<file path="config.mk">
export PLATFORM = asap7
export DESIGN_NAME = child_seq_ctrl
export DESIGN_NICKNAME = d
export VERILOG_FILES = /design/src/rtl/child_seq_ctrl.sv
export SDC_FILE = /design/constraint.sdc
export NUM_CORES = 1
export LEC_CHECK = 0
export BUFFER_PORTS_ARGS = -buffer_cell BUFx3_ASAP7_75t_R
export CORE_MARGIN = 1.5
export CORE_UTILIZATION = 55
export CORNER = BC
export CTS_BUF_LIST = BUFx16f_ASAP7_75t_R
export DETAILED_ROUTE_END_ITERATION = 7
export GPL_TIMING_DRIVEN = 1
export PLACE_DENSITY_LB_ADDON = 0.2
export SLEW_MARGIN = 20
export SYNTH_ARGS = -nofsm -noshare
export SYNTH_HDL_FRONTEND = slang
export SYNTH_SLANG_ARGS = --single-unit
</file>
<file path="constraint.sdc">
# times in ps, capacitances in fF
create_clock -name clk -period 320 [get_ports clk]
set_input_delay 16 -clock clk [delete_from_list [all_inputs] [get_ports clk]]
set_output_delay 16 -clock clk [all_outputs]
set_load 2 [all_outputs]
</file>
<file path="src/rtl/child_seq_ctrl.sv">
// child_seq_ctrl: launches up to NUM_CHILD child instances one at a time, in
// index order, using a per-child start/done handshake.
//
// The parent's single go/done pair drives a sequence:
//   IDLE -> SCAN (walk the latched mask) -> LAUNCH (one-cycle start pulse)
//        -> WAIT (child_done of the launched child) -> SCAN ... -> FINISH.
//
// Optional feature, macro CHILD_SEQ_TIMEOUT_EN:
//   a 16-bit watchdog counts WAIT cycles. A child that stays silent for
//   TIMEOUT cycles is abandoned: err/err_idx are set and the sequence jumps
//   straight to FINISH. Without the macro there is no timer, WAIT holds
//   indefinitely, and err/err_idx are tied low.
//
// child_start and done are flops loaded from the next-state logic, so
// there is no combinational path from any input to any output.

module child_seq_ctrl #(
  parameter int NUM_CHILD = 5,
  parameter int IDX_W     = $clog2(NUM_CHILD + 1),
  parameter int TIMEOUT   = 200
) (
  input  logic                 clk,
  input  logic                 rst,
  input  logic                 go,
  input  logic [NUM_CHILD-1:0] child_mask,
  input  logic [NUM_CHILD-1:0] child_done,
  output logic [NUM_CHILD-1:0] child_start,
  output logic                 busy,
  output logic                 done,
  output logic [IDX_W-1:0]     cur_idx,
  output logic                 err,
  output logic [IDX_W-1:0]     err_idx
);

  // Out-of-range parameters are rejected at elaboration time.
  if (NUM_CHILD < 1 || NUM_CHILD > 15) begin : gBadNumChild
    $error("child_seq_ctrl: NUM_CHILD must be in 1..15");
  end
  if ((1 << IDX_W) < (NUM_CHILD + 1)) begin : gBadIdxW
    $error("child_seq_ctrl: IDX_W too narrow to hold NUM_CHILD");
  end
  if (TIMEOUT < 2 || TIMEOUT > 65535) begin : gBadTimeout
    $error("child_seq_ctrl: TIMEOUT must be in 2..65535");
  end

  // The mask and done vectors are zero-padded to a power of two so that any
  // value of the index register, including the terminal NUM_CHILD, selects a
  // real bit.
  localparam int PAD_W = 1 << IDX_W;
  localparam logic [IDX_W-1:0] LastIdx = IDX_W'(NUM_CHILD);

  typedef enum logic [2:0] {
    IDLE   = 3'd0,
    SCAN   = 3'd1,
    LAUNCH = 3'd2,
    WAIT   = 3'd3,
    FINISH = 3'd4
  } state_e;

  state_e                 state_q, state_d;
  logic [IDX_W-1:0]       idx_q, idx_d;
  logic [NUM_CHILD-1:0]   mask_q, mask_d;
  logic [NUM_CHILD-1:0]   start_q, start_d;
  logic                   done_q, done_d;

  logic [PAD_W-1:0]       maskPad;
  logic [PAD_W-1:0]       donePad;

`ifdef CHILD_SEQ_TIMEOUT_EN
  localparam logic [15:0] TimeoutLast = 16'(TIMEOUT - 1);

  logic [15:0]            timer_q, timer_d;
  logic                   err_q, err_d;
  logic [IDX_W-1:0]       errIdx_q, errIdx_d;
`endif

  assign maskPad = {{(PAD_W - NUM_CHILD){1'b0}}, mask_q};
  assign donePad = {{(PAD_W - NUM_CHILD){1'b0}}, child_done};

  // Next-state logic: decides the following state, index and output pulses.
  always_comb begin
    state_d  = state_q;
    idx_d    = idx_q;
    mask_d   = mask_q;
    start_d  = '0;
    done_d   = 1'b0;
`ifdef CHILD_SEQ_TIMEOUT_EN
    timer_d  = timer_q;
    err_d    = err_q;
    errIdx_d = errIdx_q;
`endif

    case (state_q)
      IDLE: begin
        if (go) begin
          mask_d   = child_mask;
          idx_d    = '0;
          state_d  = SCAN;
`ifdef CHILD_SEQ_TIMEOUT_EN
          err_d    = 1'b0;
          errIdx_d = '0;
`endif
        end
      end

      SCAN: begin
        if (idx_q == LastIdx) begin
          state_d = FINISH;
          done_d  = 1'b1;
        end else if (!maskPad[idx_q]) begin
          idx_d = idx_q + 1'b1;
        end else begin
          state_d = LAUNCH;
          start_d = NUM_CHILD'(1) << idx_q;
        end
      end

      LAUNCH: begin
        state_d = WAIT;
`ifdef CHILD_SEQ_TIMEOUT_EN
        timer_d = '0;
`endif
      end

      WAIT: begin
        if (donePad[idx_q]) begin
          idx_d   = idx_q + 1'b1;
          state_d = SCAN;
`ifdef CHILD_SEQ_TIMEOUT_EN
        end else if (timer_q == TimeoutLast) begin
          err_d    = 1'b1;
          errIdx_d = idx_q;
          state_d  = FINISH;
          done_d   = 1'b1;
        end else begin
          timer_d = timer_q + 16'd1;
`endif
        end
      end

      FINISH: begin
        state_d = IDLE;
      end

      default: begin
        state_d = IDLE;
      end
    endcase
  end

  // Sequencer state, index, latched mask and the registered output pulses.
  always_ff @(posedge clk or posedge rst) begin
    if (rst) begin
      state_q <= IDLE;
      idx_q   <= '0;
      mask_q  <= '0;
      start_q <= '0;
      done_q  <= 1'b0;
    end else begin
      state_q <= state_d;
      idx_q   <= idx_d;
      mask_q  <= mask_d;
      start_q <= start_d;
      done_q  <= done_d;
    end
  end

`ifdef CHILD_SEQ_TIMEOUT_EN
  // Watchdog timer and the sticky error report.
  always_ff @(posedge clk or posedge rst) begin
    if (rst) begin
      timer_q  <= '0;
      err_q    <= 1'b0;
      errIdx_q <= '0;
    end else begin
      timer_q  <= timer_d;
      err_q    <= err_d;
      errIdx_q <= errIdx_d;
    end
  end

  assign err     = err_q;
  assign err_idx = errIdx_q;
`else
  assign err     = 1'b0;
  assign err_idx = '0;
`endif

  assign child_start = start_q;
  assign done        = done_q;
  assign busy        = (state_q != IDLE);
  assign cur_idx     = idx_q;

endmodule
</file>
==> results of run 1 <==
==> routing by layer <==
metal | global-route usage | up-vias | part of all wire
M4 | 0.0266 | 14 | 0.14
M2 | 0.114 | 571 | 0.34
M1 | - | 423 | -
M7 | 0 | - | 0
M5 | 0.0191 | 0 | 0.039
M6 | 0 | 0 | 0
M3 | 0.106 | 89 | 0.47
==> where the power goes <==
part / total, uW / switching (uW) / internal [uW] / leakage [uW]
Clock: 118 / 32.1 / 86.1 / 0.000995
Combinational: 312 / 145 / 167 / 0.00706
Sequential: 157 / 43.3 / 114 / 0.00189
==> layout make-up <==
type / instances / area (sq um)
Tap cell: 36 / 1.05
Timing Repair Buffer: 22 / 1.92
Clock buffer: 3 / 0.962
Fill cell: 125 / 6.17
Multi-Input combinational cell: 65 / 6.75
Tie cell: 21 / 0.919
Inverter: 19 / 0.933
Sequential cell: 17 / 6.44
Clock inverter: 1 / 0.0437
==> logic make-up after synthesis <==
family | count (synthesis) | share of synthesized area
AND/OR/NAND/NOR | 39 | 0.250
buffers and inverters | 28 | 0.119
AO/OA/AOI/OAI | 25 | 0.187
flip-flops | 17 | 0.427
other | 2 | 0.00580
XOR/XNOR | 1 | 0.0106
==> worst reg2reg max path, stage delays in order (launching register included) <==
cell and delay (ps):
DFFASRHQNx1 81, INVx6 14, OR3x2 32, AO32x2 34, OA211x2 29, NAND2x1 8, AO32x2 23
==> final timing paths <==
kind	from	endpoint	slack, ps
min in group asynchronous	rst	child_start[3]	11
worst max-delay path	cur_idx[1]	cur_idx[1]	84
worst min register to register	mask_q[3]	child_start[3]	49
worst min-delay path	child_mask[1]	mask_q[1]	2
worst max register to register	cur_idx[1]	cur_idx[1]	84
max in group asynchronous	rst	state_q[1]	294
==> registers in the layout, indices dropped and copies added, names as in the netlist <==
signal and flops:
state_q 3, done 1, cur_idx 3, child_start 5, mask_q 5
==> placed cells by master, fill, tap and decap left out, types with 4 or more instances in the layout <==
cell type and count:
TIEHIx1 17, AND3x1 5, INVx1 17, NAND2x1 11
OA211x2 4, AO21x1 6, TIELOx1 4, BUFx3 22
DFFASRHQNx1 17, AND5x1 4, AND2x2 7, OA21x2 7
==> metrics by stage <==
| step | total power (uW) | hold WS (ps) | instance area, sq um | setup WS [ps] | utilization |
|---|---|---|---|---|---|
| finish | 587 | 2.00 | 19.0 | 84.4 | 0.755 |
| global route | 607 | 1.79 | 19.0 | 79.9 | 0.755 |
| CTS | 587 | 2.26 | 19.0 | 86.7 | 0.755 |
| detailed placement | 467 | 31.6 | 18.0 | 87.2 | 0.715 |
| global placement | 464 | 31.5 | 18.0 | 91.0 | 0.715 |
| floorplan | 435 | 20.9 | 15.9 | 122 | - |
==> impl_metrics.py, run 1 <==
metrics = {
    "synth": {
        "synth_top_area_frac": 0.427,
        "synth_area_sq_um": 15.1,
        "yosysWarningCount": 1,
        "ys_async_sr_fraction": 1.00,
        "synth-seq-area-share": 0.427,
        "synthCells": 112,
        "syn_area_per_cell_sq_um": 0.135,
        "ys_ff_latch": 17,
        "netlist_top_cells_area": "DFFASRHQNx1, NAND2x1, OA21x2",
        "yosys.cell_count.top_type": "DFFASRHQNx1",
        "synth.distinct_cells": 30,
        "synth_common_cells": "DFFASRHQNx1, INVx1, NAND2x1",
        "synth_top_flop_cell": "DFFASRHQNx1",
        "synth_area_leader_cell": "DFFASRHQNx1",
    },
    "detailed_routing": {
        "m2Wirelength_microns": 97,
        "drt_iter0_markers": 25,
        "vias": 1097,
        "routedWlPerCell_microns": 1.53,
        "route.detailed.drc": 0,
        "avgViaCountPerCell": 5.96,
        "drt-pass1-iter-count": 2,
        "route.m3.wl_microns": 133,
        "wl_microns": 282,
        "m4_length_microns": 39,
        "ant_nets": 0,
    },
    "timing": {
        "fmax_mhz": 4240,
        "setup_viol": 0,
        "slew_headroom": 0.685,
        "worstMarginPinSlew_ps": 101,
        "slew_violations": 0,
        "fin_crit_sh": 0.736,
        "min_period_ps": 236,
        "hold_viol": 0,
        "final.setup.tns_ps": 0,
        "finClkSkew_ps": 1.45,
        "rsz0062_at_grt": "false",
    },
    "worst_setup_path": {
        "cp_num_cells": 6,
        "cp_slowest_stage_delay_ps": 81,
        "reg2regPathDepth": 6,
        "cp_common_cell": "AO32x2",
        "endpoint_kind": "flip-flop",
        "cp-start-kind": "flip-flop",
        "crit_required_ps": 335,
        "arrival_ps": 250,
        "critPathTopFamily": "compound AO/OA/AOI/OAI gates",
        "cp_max_fo": 15,
        "cp_slowest_cell": "DFFASRHQNx1",
        "worst-path-buf-inv": 1,
        "crit_type": "flip-flop to flip-flop",
        "crit_chain": "INVx6 > OR3x2 > AO32x2 > OA211x2 > NAND2x1 > AO32x2",
    },
    "floorplanning": {
        "die_x_microns": 8.24,
        "io_pins": 27,
        "rows": 18,
        "start_util": 0.598,
        "core_area_sq_um": 25.2,
        "die_h_microns": 8.24,
        "fp.dieArea_sq_um": 67.8,
    },
    "global_routing": {
        "grt_pass1_wl_microns": 478,
        "grt_overflow_total": 0,
        "grt_usage": 0.0542,
        "grt_pass1_vias": 1036,
        "grt_max_degree": 18,
    },
    "worst_hold_path": {
        "hold_depth": 2,
        "min_path_type": "primary input to flip-flop",
    },
    "clock_tree": {
        "insertion_delay_ps": 28,
        "cts_made_buffers": 3,
        "cts_resized": 0,
        "htree_levels": 1,
        "cts_buffer_depth": 2,
        "postCtsSetupRepairBufs": 0,
        "cts_hold_buf": 0,
        "root_buffer": "BUFx16f",
        "cts_sinks": 17,
        "cts_tree": "built",
        "path_clk_slew_ps": 7,
    },
    "power": {
        "leakage_uw": 0.00994,
        "power_density_nw_per_um2": 30900,
        "worst_ir_drop_vdd_uv": 12700,
    },
    "final_layout": {
        "nets": 162,
        "diodes": 0,
        "finalNonFillerCells": 184,
        "drive_gt1_frac": 0.372,
        "area_growth_pct": 26.2,
    },
    "placement": {
        "io_buffers": 22,
        "dp.cells": 180,
        "routabilityCongestion": 0.487,
        "place_hpwl_microns": 227,
    },
    "outcome": {
        "status": "completed",
    },
    "flow_run": {
        "maxCapViolCount": 0,
    },
}
Power figures use the tool's default switching activity.
==> run 2, diff against run 1 <==
--- a/config.mk
+++ b/config.mk
@@ -5,6 +5,7 @@
 export SDC_FILE = /design/constraint.sdc
 export NUM_CORES = 1
 export LEC_CHECK = 0
+export ABC_AREA = 1
 export BUFFER_PORTS_ARGS = -buffer_cell BUFx3_ASAP7_75t_R
 export CORE_MARGIN = 1.5
 export CORE_UTILIZATION = 55
==> constraint.sdc (replaced) <==
# times in ps, capacitances in fF
create_clock -name clk -period 220 [get_ports clk]
set_input_delay 11 -clock clk [delete_from_list [all_inputs] [get_ports clk]]
set_output_delay 11 -clock clk [all_outputs]
set_load 2 [all_outputs]
==> impl_metrics.py, run 2 <==
metrics = {
    "outcome": {
        "status": "completed",
    },
    "floorplanning": {
        "die_x_microns": 8.80,
        "io_pins": 27,
        "fp.dieArea_sq_um": 77.4,
        "rows": 21,
        "start_util": 0.565,
        "die_h_microns": 8.80,
        "core_area_sq_um": 32.8,
    },
    "worst_setup_path": {
        "crit_chain": "BUFx3 > AND3x1 > AOI21x1 > NAND2x2 > NAND2x1 > OAI21x1 > NAND2x2",
        "endpoint_kind": "flip-flop",
        "critPathTopFamily": "flip-flops",
        "cp-start-kind": "flip-flop",
        "arrival_ps": 209,
        "cp_common_cell": "NAND2x2",
        "cp_slowest_stage_delay_ps": 63,
        "crit_type": "flip-flop to flip-flop",
        "crit_required_ps": 233,
        "worst-path-buf-inv": 1,
        "cp_slowest_cell": "DFFASRHQNx1",
        "cp_max_fo": 7,
    },
    "detailed_routing": {
        "drt-pass1-iter-count": 4,
        "wl_microns": 331,
        "drt_iter0_markers": 27,
        "routedWlPerCell_microns": 1.47,
        "vias": 1232,
        "route.detailed.drc": 0,
        "avgViaCountPerCell": 5.48,
        "ant_nets": 0,
    },
    "timing": {
        "worstMarginPinSlew_ps": 105,
        "setup_viol": 0,
        "fmax_mhz": 5100,
        "hold_viol": 0,
        "rsz0062_at_grt": "false",
        "min_period_ps": 196,
        "slew_headroom": 0.673,
        "slew_violations": 0,
        "final.setup.tns_ps": 0,
        "fin_crit_sh": 0.892,
        "finClkSkew_ps": 1.45,
    },
    "final_layout": {
        "mostFrequentLayoutCells": "BUFx3, INVx1, DFFASRHQNx1, TIEHIx1, NAND2x1",
        "final_cell_area_sq_um": 23.1,
        "final_common_cell": "BUFx3",
        "diodes": 0,
        "area_growth_pct": 25.0,
        "drive_gt1_frac": 0.306,
        "finalNonFillerCells": 225,
        "nets": 197,
    },
    "power": {
        "swShare": 0.481,
        "switchingPower_uw": 470,
        "leakage_uw": 0.0121,
        "power_frac_seq": 0.204,
        "worst_ir_drop_vdd_uv": 24200,
        "combPwrFrac": 0.618,
        "pwr-share-clk": 0.178,
        "power_density_nw_per_um2": 42300,
        "internal-power_uw": 508,
    },
    "synth": {
        "ys_async_sr_fraction": 1.00,
        "synth_top_flop_cell": "DFFASRHQNx1",
        "ys_ff_latch": 17,
        "synth_area_sq_um": 18.5,
        "yosysWarningCount": 1,
        "netlist_top_cells_area": "DFFASRHQNx1, AOI21x1, OAI21x1",
        "synth-seq-area-share": 0.348,
        "synth_top_area_frac": 0.348,
        "yosys.cell_count.top_type": "INVx1",
        "syn_area_per_cell_sq_um": 0.133,
        "synth_common_cells": "INVx1, DFFASRHQNx1, NAND2x1",
        "synth_area_leader_cell": "DFFASRHQNx1",
        "synthCells": 139,
        "synth.distinct_cells": 28,
    },
    "global_routing": {
        "grt_pass1_wl_microns": 550,
        "grt_overflow_total": 0,
        "grt_usage": 0.0545,
        "grt_max_degree": 18,
        "grt_pass1_vias": 1230,
    },
    "clock_tree": {
        "cts_tree": "built",
        "cts_buffer_depth": 2,
        "cts_made_buffers": 3,
        "insertion_delay_ps": 28,
        "cts_sinks": 17,
        "postCtsSetupRepairBufs": 0,
        "htree_levels": 1,
        "path_clk_slew_ps": 8,
        "root_buffer": "BUFx16f",
    },
    "placement": {
        "dp.cells": 218,
        "placed_cell_area_sq_um": 21.9,
        "routabilityCongestion": 0.494,
        "place_hpwl_microns": 270,
        "io_buffers": 22,
    },
    "worst_hold_path": {
        "min_path_type": "primary input to flip-flop",
    },
    "flow_run": {
        "maxCapViolCount": 0,
    },
}
-- run 2: tightest hold or removal path: stages --
cell and delay (ps):
BUFx3 10, AND3x1 11, AO21x1 13
-- run 2: worst paths after layout --
path	from	to	slack [ps]	cells past startpoint
max in group asynchronous	rst	state_q[0]	196	2
min in group asynchronous	rst	child_start[4]	6	2
max reg2reg	cur_idx[1]	cur_idx[0]	24	7
min reg2reg	mask_q[4]	mask_q[4]	49	2
min	child_mask[0]	mask_q[0]	5	3
max	cur_idx[1]	cur_idx[0]	24	7
-- run 2: final cells by class --
| type | instances | area [sq um] |
|---|---|---|
| tap | 42 | 1.22 |
| timing repair buffer | 30 | 2.64 |
| multi-input combinational | 86 | 9.52 |
| tie | 21 | 0.919 |
| inverter | 25 | 1.37 |
| fill | 176 | 9.64 |
| sequential | 17 | 6.44 |
| clock inverter | 1 | 0.0437 |
| clock buffer | 3 | 0.962 |
-- run 2: per-layer routing --
layer  vias to the layer above  wire length [microns]  GRT usage
M6                           0                      0          0
M7                           -                      0          0
M1                         495                      -          -
M4                          15                     25     0.0181
M2                         657                    114      0.107
M3                          65                    179      0.121
M5                           0                     13     0.0164
-- run 2: stage by stage --
step           power (uW)  utilization  hold slack (ps)  setup slack (ps)
5_1_grt              1010        0.706             4.42              18.0
2_1_floorplan         742            -             15.9              32.7
6_report              978        0.706             4.90              23.8
3_5_place_dp          806        0.668             26.9              26.2
3_3_place_gp          798        0.668             26.6              29.6
4_1_cts               983        0.706             4.76              24.8
-- run 2: logic make-up after synthesis --
logic type	Yosys count	share of synthesized area
AO/OA/AOI/OAI	31	0.188
buffers and inverters	34	0.132
flip-flops	17	0.348
other	2	0.00473
AND/OR/NAND/NOR	55	0.326
-- run 2: power by group through the flow --
stage | clock (uW) | combinational (uW) | sequential [uW]
after floorplan | 0 | 549 | 192
after global placement | 0 | 597 | 200
after detailed placement | 0 | 605 | 201
after CTS | 175 | 608 | 200
after global routing | 178 | 633 | 201
final | 174 | 605 | 199
-- run 2: what timing repair did --
action,4_1_cts,5_1_grt
hold buffers,3,0
endpoints found under the hold margin,3,0
gates resized for setup,0,0
